## config.mk

```make
export PLATFORM = asap7
export DESIGN_NAME = drext
export DESIGN_NICKNAME = d
export VERILOG_FILES = /design/src/rtl/drext.sv
export SDC_FILE = /design/constraint.sdc
export NUM_CORES = 1
export LEC_CHECK = 0
export BUFFER_PORTS_ARGS = -buffer_cell BUFx2_ASAP7_75t_R
export CORE_MARGIN = 2
export CORE_UTILIZATION = 40
export CORNER = BC
export DETAILED_ROUTE_END_ITERATION = 8
export PLACE_DENSITY = 0.86
export SKIP_LAST_GASP = 1
export SYNTH_ARGS = -nofsm -noshare
export SYNTH_HDL_FRONTEND = slang
export SYNTH_SLANG_ARGS = --single-unit
```

## constraint.sdc

```tcl
# times in ps, capacitances in fF
create_clock -name vclk -period 320
set_input_delay 0 -clock vclk [all_inputs]
set_output_delay 0 -clock vclk [all_outputs]
set_load 1 [all_outputs]
```

## src/rtl/drext.sv

```systemverilog
`default_nettype none
// ============================================================================
//  Module   : drext
//  Purpose  : Load-data extraction and extension for the MEM stage. Picks the
//             addressed byte or halfword out of a 32-bit little-endian word
//             and zero- or sign-extends it to 32 bits for writeback/bypass.
//             A word access passes the data straight through. A side flag
//             reports accesses that are not naturally aligned for their size.
//             The flag is informational only and never changes the data.
//  Revision : 1.0 - initial release
// ----------------------------------------------------------------------------
//  Parameters
//    OUT_REG    0 = purely combinational result (clk/rst unused)
//               1 = result and flag registered, one cycle of latency
//  Ports
//    clk        clock, only used when OUT_REG=1
//    rst        asynchronous active-low reset, only used when OUT_REG=1
//    in_data    raw 32-bit word from memory or the bridge
//    low_addr   effective address bits [1:0]
//    exsign     1 = sign-extend, 0 = zero-extend
//    isByte     byte access (takes priority over isHalf)
//    isHalf     halfword access
//    out_data   extracted and extended load data
//    misaligned access not naturally aligned for its size
// ============================================================================
module drext #(
    parameter int OUT_REG = 0
) (
    input  logic        clk,
    input  logic        rst,
    input  logic [31:0] in_data,
    input  logic [1:0]  low_addr,
    input  logic        exsign,
    input  logic        isByte,
    input  logic        isHalf,
    output logic [31:0] out_data,
    output logic        misaligned
);

    localparam logic [31:0] c_ZERO_WORD = 32'h0000_0000;
    localparam logic [1:0]  c_ADDR_LANE0 = 2'd0;
    localparam logic [1:0]  c_ADDR_LANE1 = 2'd1;
    localparam logic [1:0]  c_ADDR_LANE2 = 2'd2;
    localparam logic [1:0]  c_ADDR_LANE3 = 2'd3;

    // ------------------------------------------------------------------
    // Size decode. isByte wins over isHalf, so isByte=isHalf=1 is simply
    // a byte access; the three access kinds are mutually exclusive.
    // ------------------------------------------------------------------
    logic w_acc_byte;
    logic w_acc_half;
    logic w_acc_word;

    assign w_acc_byte = isByte;
    assign w_acc_half = ~isByte & isHalf;
    assign w_acc_word = ~isByte & ~isHalf;

    // ------------------------------------------------------------------
    // Byte lane select: lane k is in_data[8k+7:8k].
    // ------------------------------------------------------------------
    logic [7:0] w_byte_sel;

    always_comb begin
        w_byte_sel = in_data[7:0];
        case (low_addr)
            c_ADDR_LANE0: w_byte_sel = in_data[7:0];
            c_ADDR_LANE1: w_byte_sel = in_data[15:8];
            c_ADDR_LANE2: w_byte_sel = in_data[23:16];
            c_ADDR_LANE3: w_byte_sel = in_data[31:24];
            default:      w_byte_sel = in_data[7:0];
        endcase
    end

    // ------------------------------------------------------------------
    // Halfword lane select: only low_addr[1] picks the lane. A set
    // low_addr[0] is reported as misaligned but still reads the lane
    // chosen by bit 1, so the data path never sees an odd halfword.
    // ------------------------------------------------------------------
    logic [15:0] w_half_sel;

    assign w_half_sel = low_addr[1] ? in_data[31:16] : in_data[15:0];

    // ------------------------------------------------------------------
    // Extension. The fill bit is the selected MSB gated by exsign.
    // ------------------------------------------------------------------
    logic        w_byte_fill;
    logic        w_half_fill;
    logic [31:0] w_byte_ext;
    logic [31:0] w_half_ext;

    assign w_byte_fill = exsign & w_byte_sel[7];
    assign w_half_fill = exsign & w_half_sel[15];
    assign w_byte_ext  = {{24{w_byte_fill}}, w_byte_sel};
    assign w_half_ext  = {{16{w_half_fill}}, w_half_sel};

    // ------------------------------------------------------------------
    // Result mux and alignment flag.
    // ------------------------------------------------------------------
    logic [31:0] w_data;
    logic        w_mis;

    always_comb begin
        w_data = in_data;
        if (w_acc_byte) begin
            w_data = w_byte_ext;
        end else if (w_acc_half) begin
            w_data = w_half_ext;
        end else begin
            w_data = in_data;
        end
    end

    always_comb begin
        w_mis = 1'b0;
        if (w_acc_half) begin
            w_mis = low_addr[0];
        end else if (w_acc_word) begin
            w_mis = (low_addr != c_ADDR_LANE0);
        end else begin
            w_mis = 1'b0;
        end
    end

    // ------------------------------------------------------------------
    // Output stage.
    // ------------------------------------------------------------------
    generate
        if (OUT_REG != 0) begin : g_out_reg
            logic [31:0] r_data;
            logic        r_mis;

            // Captured every cycle with no enable; reset clears the
            // outputs asynchronously so a flushed load never leaks stale
            // data onto the bypass network.
            always_ff @(posedge clk or negedge rst) begin
                if (!rst) begin
                    r_data <= c_ZERO_WORD;
                    r_mis  <= 1'b0;
                end else begin
                    r_data <= w_data;
                    r_mis  <= w_mis;
                end
            end

            assign out_data   = r_data;
            assign misaligned = r_mis;
        end else begin : g_out_comb
            // Clock and reset have no function in the combinational build.
            logic w_unused_clk_rst;
            assign w_unused_clk_rst = clk ^ rst;

            assign out_data   = w_data;
            assign misaligned = w_mis;
        end
    endgenerate

endmodule
`default_nettype wire

```

==> results.py, run 1 <==
metrics = {
    "outcome": {
        "status": "complete, no violations",
    },
    "timing": {
        "rsz0062_at_grt": "no",
        "whs_ps": 39.0,
        "finalHoldViolations": 0,
        "fin_ws_ps": 138,
        "final-max-slew-violation-count": 0,
        "setup_viol": 0,
        "fin_crit_sh_pct": 56.9,
        "tightest_slew_ps": 81.4,
        "max-slew-margin-rel_pct": 74.6,
        "post-route-min-period_ps": 182,
        "fmax_ghz": 5.50,
        "setup-tns-final_ps": 0,
    },
    "synthesis": {
        "mappedNetlistArea_um2": 10.5,
        "yosysWarnings": 1,
        "syn-num-nets": 147,
        "synth_cell_types": 20,
        "synthCells": 108,
        "avgSynthCellArea_um2": 0.0971,
        "ys_seq_area_share_pct": 0,
    },
    "final_layout": {
        "regArea_um2": 0,
        "drive_above_1_share_pct": 70.0,
        "layout_common_cells": "BUFx2, AO21x1, AND2x2",
        "fin_nets": 211,
        "multiInputGateArea_um2": 9.42,
        "n_fill_cell": 160,
        "area_growth_pct": 50.3,
        "diodes": 0,
        "final_common_cell": "BUFx2",
        "seq_cells": 0,
        "clock_buffers": 0,
    },
    "drt": {
        "vias": 1325,
        "drt-pass1-iter-count": 2,
        "drt-initial-drc-count": 37,
        "wl_per_cell_um": 2.08,
        "m4_length_um": 59,
        "viasPerCell": 6.43,
        "dr_wl_m3_um": 177,
        "wl_m2_um": 152,
        "drc": 0,
        "ant_nets": 0,
        "routed_wl_um": 429,
    },
    "die": {
        "die_h_um": 9.12,
        "die_x_um": 9.12,
        "dieArea_um2": 83.2,
        "initial_core_util_pct": 43.0,
        "io_pins": 72,
        "rows": 18,
        "core_um2": 24.4,
    },
    "worst_setup_path": {
        "critPathMaxFanout": 24,
        "crit_path_end_kind": "output port",
        "critPathLaunchType": "primary input",
        "worst_ep_required_time_ps": 320,
        "critPathKind": "in2out",
        "crit_arrival_ps": 182,
    },
    "placement": {
        "gp_congestion": 0.500,
        "dpl.hpwl_um": 366,
        "numPortBuffers": 70,
        "pre_cts_ws_ps": 143,
    },
    "power_and_ir_drop": {
        "seqPwrFrac_pct": 0,
        "power.internal_mw": 0.0469,
        "power.leakage_nw": 11.1,
        "comb_power_share_pct": 100.0,
        "powerDensity_mw_per_mm2": 5020,
        "netSwitchingFraction_pct": 40.7,
        "p_sw_mw": 0.0322,
        "p_clk_share_pct": 0,
        "vdd_ir_drop_max_uv": 1520,
    },
    "worst_hold_path": {
        "hold_class": "in2out",
        "hold_depth": 3,
    },
    "global_routing": {
        "grt_overflow_total": 0,
        "grt_max_degree": 25,
        "grt_use_total_pct": 5.89,
        "grt_pass1_wl_um": 638,
        "grt_pass1_vias": 1279,
    },
    "clock_network": {
        "hold_buffers": 0,
        "post-cts-setup-buffer-count": 0,
        "cts_resized": 0,
    },
    "flow_run": {
        "drv_cap": 0,
    },
}
-- cell usage after synthesis, types with 2 or more instances --
cell	count	area [µm²]
NAND2x1	2	0.175
OR3x2	9	0.919
AO21x1	26	2.27
OR3x1	7	0.612
BUFx2	2	0.146
NOR2x1	3	0.262
BUFx3	2	0.175
AND3x1	10	0.875
OA21x2	2	0.204
AO222x2	7	1.22
INVx1	3	0.131
AND2x2	25	2.19
BUFx6f	3	0.437
-- through the flow --
step	cells	power (mW)	utilization (%)	instance area [µm²]
after CTS	206	0.0799	64.6	15.8
after floorplan	108	0.0479	-	10.5
after global placement	206	0.0787	64.6	15.8
after global routing	206	0.0827	64.6	15.8
final	206	0.0791	64.6	15.8
after detailed placement	206	0.0797	64.6	15.8
-- path summary, 6_finish.rpt --
| kind | start | to | slack (ps) |
|---|---|---|---|
| setup / recovery | low_addr[1] | out_data[21] | 138 |
| hold / removal | in_data[5] | out_data[5] | 39 |
-- per-layer routing --
| metal | global-route usage (%) | vias to the layer above | share of wire [%] |
|---|---|---|---|
| M1 | - | 529 | - |
| M2 | 12.2 | 659 | 35 |
| M3 | 11.2 | 107 | 41 |
| M4 | 2.68 | 30 | 14 |
| M5 | 2.62 | 0 | 9.1 |
| M6 | 0 | 0 | 0 |
| M7 | 0 | - | 0 |
-- power by group through the flow --
stage | sequential, mW | combinational (mW) | clock (mW)
3_5_place_dp | 0 | 0.0797 | 0
2_1_floorplan | 0 | 0.0479 | 0
4_1_cts | 0 | 0.0799 | 0
5_1_grt | 0 | 0.0827 | 0
6_report | 0 | 0.0791 | 0
3_3_place_gp | 0 | 0.0787 | 0
-- worst max-delay path, stage by stage --
cell	delay (ps)
BUFx2	31
INVx2	23
AO21x1	23
AO32x2	48
OR3x2	33
BUFx2	15
-- cell families (layout without fill, tap and decap cells) --
kind of cell / after synthesis / after routing / synth area share, %
and+or+nand+nor: 58 / 58 / 50.5
buffers and inverters: 12 / 74 / 10.2
AOI/OAI and AO/OA: 38 / 38 / 39.4
-- area by class of cell --
type	instances	area share (%)
inverters	4	1.20
multi-input cells	96	59.8
well taps	36	6.66
repair buffers	70	32.4
No activity file was read; power rests on OpenSTA's default activity.
==> run 2: changes to the inputs <==
Settings changed: ABC_AREA set to 1, PLACE_DENSITY 0.86 to 0.77.
Clock period 320 ps to 162 ps, I/O delays scaled along.
==> results.py, run 2 <==
metrics = {
    "outcome": {
        "status": "complete, no violations",
    },
    "worst_setup_path": {
        "crit_path_end_kind": "output port",
        "path_delay_family": "buffers and inverters",
        "cp.buffers_inverters": 4,
        "critPathLaunchType": "primary input",
        "crit_arrival_ps": 154,
        "worst_ep_required_time_ps": 162,
        "critPathKind": "in2out",
        "crit_chain": "BUFx2 > NOR2x2 > INVx4 > OAI21x1 > AOI21x1 > NAND2x2 > BUFx3 > NAND2x1 > BUFx2",
        "critPathMaxFanout": 10,
        "cp_slowest_cell": "BUFx3",
        "slowest_delay_ps": 28,
        "crit_top_cell": "BUFx2",
    },
    "timing": {
        "setup-tns-final_ps": 0,
        "fin_crit_sh_pct": 95.1,
        "final-max-slew-violation-count": 0,
        "fin_ws_ps": 7.89,
        "rsz0062_at_grt": "no",
        "setup_viol": 0,
        "finalHoldViolations": 0,
        "post-route-min-period_ps": 154,
        "whs_ps": 37.8,
        "fmax_ghz": 6.49,
        "tightest_slew_ps": 54.7,
        "max-slew-margin-rel_pct": 82.9,
    },
    "synthesis": {
        "avgSynthCellArea_um2": 0.104,
        "synthXorXnorAreaFrac_pct": 0,
        "yosys.area_share.simple_pct": 47.5,
        "syn-num-nets": 225,
        "synthCells": 186,
        "netlist.area_leader.share_pct": 22.1,
        "synth_fa_ha_area_share_pct": 0,
        "synth_area_leaders": "NAND2x1, OAI21x1, NAND2x2",
        "ys_top_cells_by_count": "NAND2x1, OAI21x1, INVx1, NAND2x2, NOR2x1",
        "synth_compound_area_share_pct": 37.3,
        "mappedNetlistArea_um2": 19.4,
        "synth_most_common_cell": "NAND2x1",
        "yosysWarnings": 1,
        "synth_top_cell_by_area": "NAND2x1",
        "synth_cell_types": 19,
        "ys_seq_area_share_pct": 0,
        "synth_comb_area_leader": "simple AND/OR/NAND/NOR gates",
    },
    "die": {
        "initial_core_util_pct": 41.9,
        "rows": 25,
        "core_um2": 46.3,
        "die_h_um": 11.0,
        "die_x_um": 11.0,
        "io_pins": 72,
        "dieArea_um2": 120,
    },
    "power_and_ir_drop": {
        "vdd_ir_drop_max_uv": 1350,
        "powerDensity_mw_per_mm2": 8720,
        "power.leakage_nw": 15.6,
        "total_power_mw": 0.222,
    },
    "clock_network": {
        "cts_resized": 0,
        "post-cts-setup-buffer-count": 0,
        "hold_buffers": 0,
    },
    "drt": {
        "drt-initial-drc-count": 15,
        "dr_wl_m3_um": 243,
        "routed_wl_um": 514,
        "m4_length_um": 59,
        "viasPerCell": 5.77,
        "vias": 1771,
        "ant_nets": 0,
        "drt-pass1-iter-count": 2,
        "wl_m2_um": 170,
        "drc": 0,
        "wl_per_cell_um": 1.67,
    },
    "placement": {
        "dpl.hpwl_um": 473,
        "place_inst": 307,
        "pre_cts_ws_ps": 8.01,
        "gp_congestion": 0.512,
        "numPortBuffers": 70,
    },
    "worst_hold_path": {
        "hold_class": "in2out",
    },
    "global_routing": {
        "grt_max_degree": 18,
        "grt_pass1_wl_um": 835,
        "grt_overflow_total": 0,
        "grt_use_total_pct": 5.18,
        "grt_pass1_vias": 1728,
    },
    "final_layout": {
        "layout_common_cells": "BUFx2, NAND2x1, OAI21x1",
        "fin_nets": 298,
        "area_growth_pct": 31.4,
        "drive_above_1_share_pct": 46.7,
        "finalNonFillerCells": 307,
        "seq_cells": 0,
        "clock_buffers": 0,
        "final_common_cell": "BUFx2",
        "diodes": 0,
        "regArea_um2": 0,
    },
    "flow_run": {
        "drv_cap": 0,
    },
}
==> run 2: cell count changes after synthesis, sizes merged, moves of 10 or more <==
cell	delta
AND3	-10
OAI21	+31
OR3	-16
NAND2	+70
AO21	-24
INV	+25
AND2	-21
==> run 2: logic make-up after synthesis <==
kind of cell | after synthesis
AO/OA/AOI/OAI | 59
buffers and inverters | 39
AND/OR/NAND/NOR | 88
==> run 2: area by class of cell <==
class                      count  area, µm²
multi-input combinational    147       16.4
fill                         295       20.8
tap                           50       1.46
timing repair buffer          81       6.18
inverter                      29       1.39
==> run 2: tightest hold or removal path, stage by stage <==
cell     delay [ps]
BUFx2            11
INVx1             6
OAI21x1           8
BUFx2            12
==> run 2: per-stage QoR <==
stage | utilization (%) | area (µm²)
3_3_place_gp | 55.0 | 25.5
6_report | 55.0 | 25.5
4_1_cts | 55.0 | 25.5
2_1_floorplan | - | 19.4
3_5_place_dp | 55.0 | 25.5
5_1_grt | 55.0 | 25.5
==> run 2: report_power, final <==
| group | switching, mW | internal, mW |
|---|---|---|
| logic | 0.125 | 0.0969 |
| clock network | 0 | 0 |
| registers | 0 | 0 |
| total | 0.125 | 0.0969 |
==> run 2: metal layers <==
layer | track usage [%] | share of wire (%) | up-vias
M7 | 0 | 0 | -
M6 | 0 | 0 | 0
M5 | 2.00 | 8.0 | 0
M4 | 2.31 | 11 | 37
M3 | 10.3 | 47 | 107
M2 | 10.4 | 33 | 890
M1 | - | - | 737
==> run 2: final timing paths <==
check | start | endpoint | depth (start not counted)
setup / recovery | low_addr[1] | out_data[31] | 9
hold / removal | in_data[17] | out_data[1] | 4
==> run 3: changes to the inputs <==
--- a/config.mk
+++ b/config.mk
@@ -13,2 +13,3 @@
 export DETAILED_ROUTE_END_ITERATION = 8
+export GPL_TIMING_DRIVEN = 0
 export PLACE_DENSITY = 0.77
==> constraint.sdc (replaced) <==
# times in ps, capacitances in fF
create_clock -name vclk -period 162
set_input_delay 24.3 -clock vclk [all_inputs]
set_output_delay 24.3 -clock vclk [all_outputs]
set_load 1 [all_outputs]
==> results.py, run 3 (same netlist as run 2, synthesis figures left out) <==
metrics = {
    "worst_setup_path": {
        "crit_path_end_kind": "output port",
        "crit_arrival_ps": 142,
        "critPathLaunchType": "primary input",
        "critPathMaxFanout": 6,
        "worst_ep_required_time_ps": 138,
        "critPathKind": "in2out",
    },
    "power_and_ir_drop": {
        "p_sw_mw": 0.132,
        "powerDensity_mw_per_mm2": 8950,
        "vdd_ir_drop_max_uv": 1230,
        "netSwitchingFraction_pct": 51.3,
        "power.internal_mw": 0.125,
        "p_clk_share_pct": 0,
        "comb_power_share_pct": 100.0,
        "power.leakage_nw": 19.9,
        "seqPwrFrac_pct": 0,
    },
    "final_layout": {
        "drive_above_1_share_pct": 50.6,
        "seq_cells": 0,
        "final_cell_area_um2": 28.6,
        "final_core_util_pct": 61.9,
        "diodes": 0,
        "area_growth_pct": 47.7,
        "regArea_um2": 0,
        "clock_buffers": 0,
        "final_common_cell": "NAND2x1",
        "n_fill_cell": 272,
        "fin_nets": 312,
        "layout_common_cells": "NAND2x1, BUFx2, BUFx3",
    },
    "worst_hold_path": {
        "hold_depth": 4,
        "hold_class": "in2out",
        "hp-start": "isByte",
        "hold_end": "out_data[4]",
    },
    "die": {
        "dieArea_um2": 120,
        "rows": 25,
        "io_pins": 72,
        "initial_core_util_pct": 41.9,
        "die_h_um": 11.0,
        "die_x_um": 11.0,
        "core_um2": 46.3,
    },
    "timing": {
        "tightest_slew_ps": 46.0,
        "fin_ws_ps": -4.65,
        "rsz0062_at_grt": "yes",
        "fmax_ghz": 6.00,
        "setup_viol": 26,
        "final-max-slew-violation-count": 0,
        "post-route-min-period_ps": 167,
        "finalHoldViolations": 0,
        "fin_crit_sh_pct": 103,
        "max-slew-margin-rel_pct": 85.6,
    },
    "placement": {
        "dpl.hpwl_um": 476,
        "place_area_um2": 25.8,
        "gp_congestion": 0.517,
        "numPortBuffers": 68,
    },
    "global_routing": {
        "busiest_layer": "M2",
        "grt_pass1_vias": 1809,
        "grt_use_m3_pct": 10.6,
        "grt_use_total_pct": 5.63,
        "m2_usage_pct": 11.8,
        "grtUsagem4_pct": 2.05,
        "grt_overflow_total": 0,
        "grt_pass1_wl_um": 901,
        "grt_max_degree": 11,
    },
    "flow_run": {
        "drv_cap": 0,
    },
    "drt": {
        "drt-pass1-iter-count": 3,
        "routed_wl_um": 561,
        "drt-initial-drc-count": 29,
        "viasPerCell": 5.69,
        "vias": 1825,
        "m4_length_um": 56,
        "drc": 0,
        "ant_nets": 0,
        "wl_per_cell_um": 1.75,
        "dr_wl_m3_um": 249,
        "wl_m2_um": 200,
    },
    "outcome": {
        "violations": "negative setup slack",
        "status": "finished with violations",
    },
    "clock_network": {
        "hold_buffers": 0,
    },
}
-- run 3: metrics by stage --
stage          total power, mW  TNS, ps  instances  hold WS [ps]  setup WS [ps]
2_1_floorplan            0.153        0        186          59.6           3.98
3_3_place_gp             0.228     -858        304          85.4          -37.3
3_5_place_dp             0.229     -872        304          85.3          -37.8
4_1_cts                  0.256    -93.4        319          85.3          -5.19
5_1_grt                  0.269     -243        321          86.9          -10.6
6_report                 0.256    -85.0        321          84.7          -4.65
-- run 3: layout make-up --
type / instances / area [µm²] / share of cell area [%]
Buffer: 10 / 1.63 / 5.70
Tap cell: 50 / 1.46 / 5.09
Inverter: 29 / 1.52 / 5.30
Timing Repair Buffer: 85 / 7.52 / 26.3
Multi-Input combinational cell: 147 / 16.5 / 57.6
-- run 3: worst max path at each step --
stage                 from           end  slack [ps]  cells after the start
2_1_floorplan  low_addr[1]  out_data[25]           4                      7
5_1_grt        low_addr[0]  out_data[24]         -11                      9
4_1_cts        low_addr[1]  out_data[22]          -5                      8
3_5_place_dp   low_addr[0]  out_data[14]         -38                      9
3_3_place_gp   low_addr[0]  out_data[11]         -37                      9
6_report       low_addr[1]  out_data[24]          -5                      9
-- run 3: per-layer routing --
layer / vias to the layer above / part of all wire [%]
M7: - / 0
M6: 0 / 0
M5: 0 / 9.8
M4: 41 / 10
M3: 115 / 44
M2: 904 / 36
M1: 765 / -
-- run 3: worst max-delay path, cell delays in order --
cell and delay (ps):
BUFx12f 11, NOR2x2 10, INVx4 7, OAI21x1 7, AOI21x1 16, NAND2x2 19
BUFx6f 23, NAND2x2 8, BUFx3 13
-- run 3: power groups by stage --
stage	clock (mW)	sequential [mW]	combinational, mW
2_1_floorplan	0	0	0.153
3_3_place_gp	0	0	0.228
3_5_place_dp	0	0	0.229
4_1_cts	0	0	0.256
6_report	0	0	0.256
5_1_grt	0	0	0.269
-- run 3: timing repair --
| item | in CTS | in global routing |
|---|---|---|
| resized for setup | 49 | 5 |
| endpoints found under the setup margin | 32 | 31 |
| cloned | 4 | 0 |
| pin swaps | 18 | 12 |
| setup buffers | 11 | 2 |
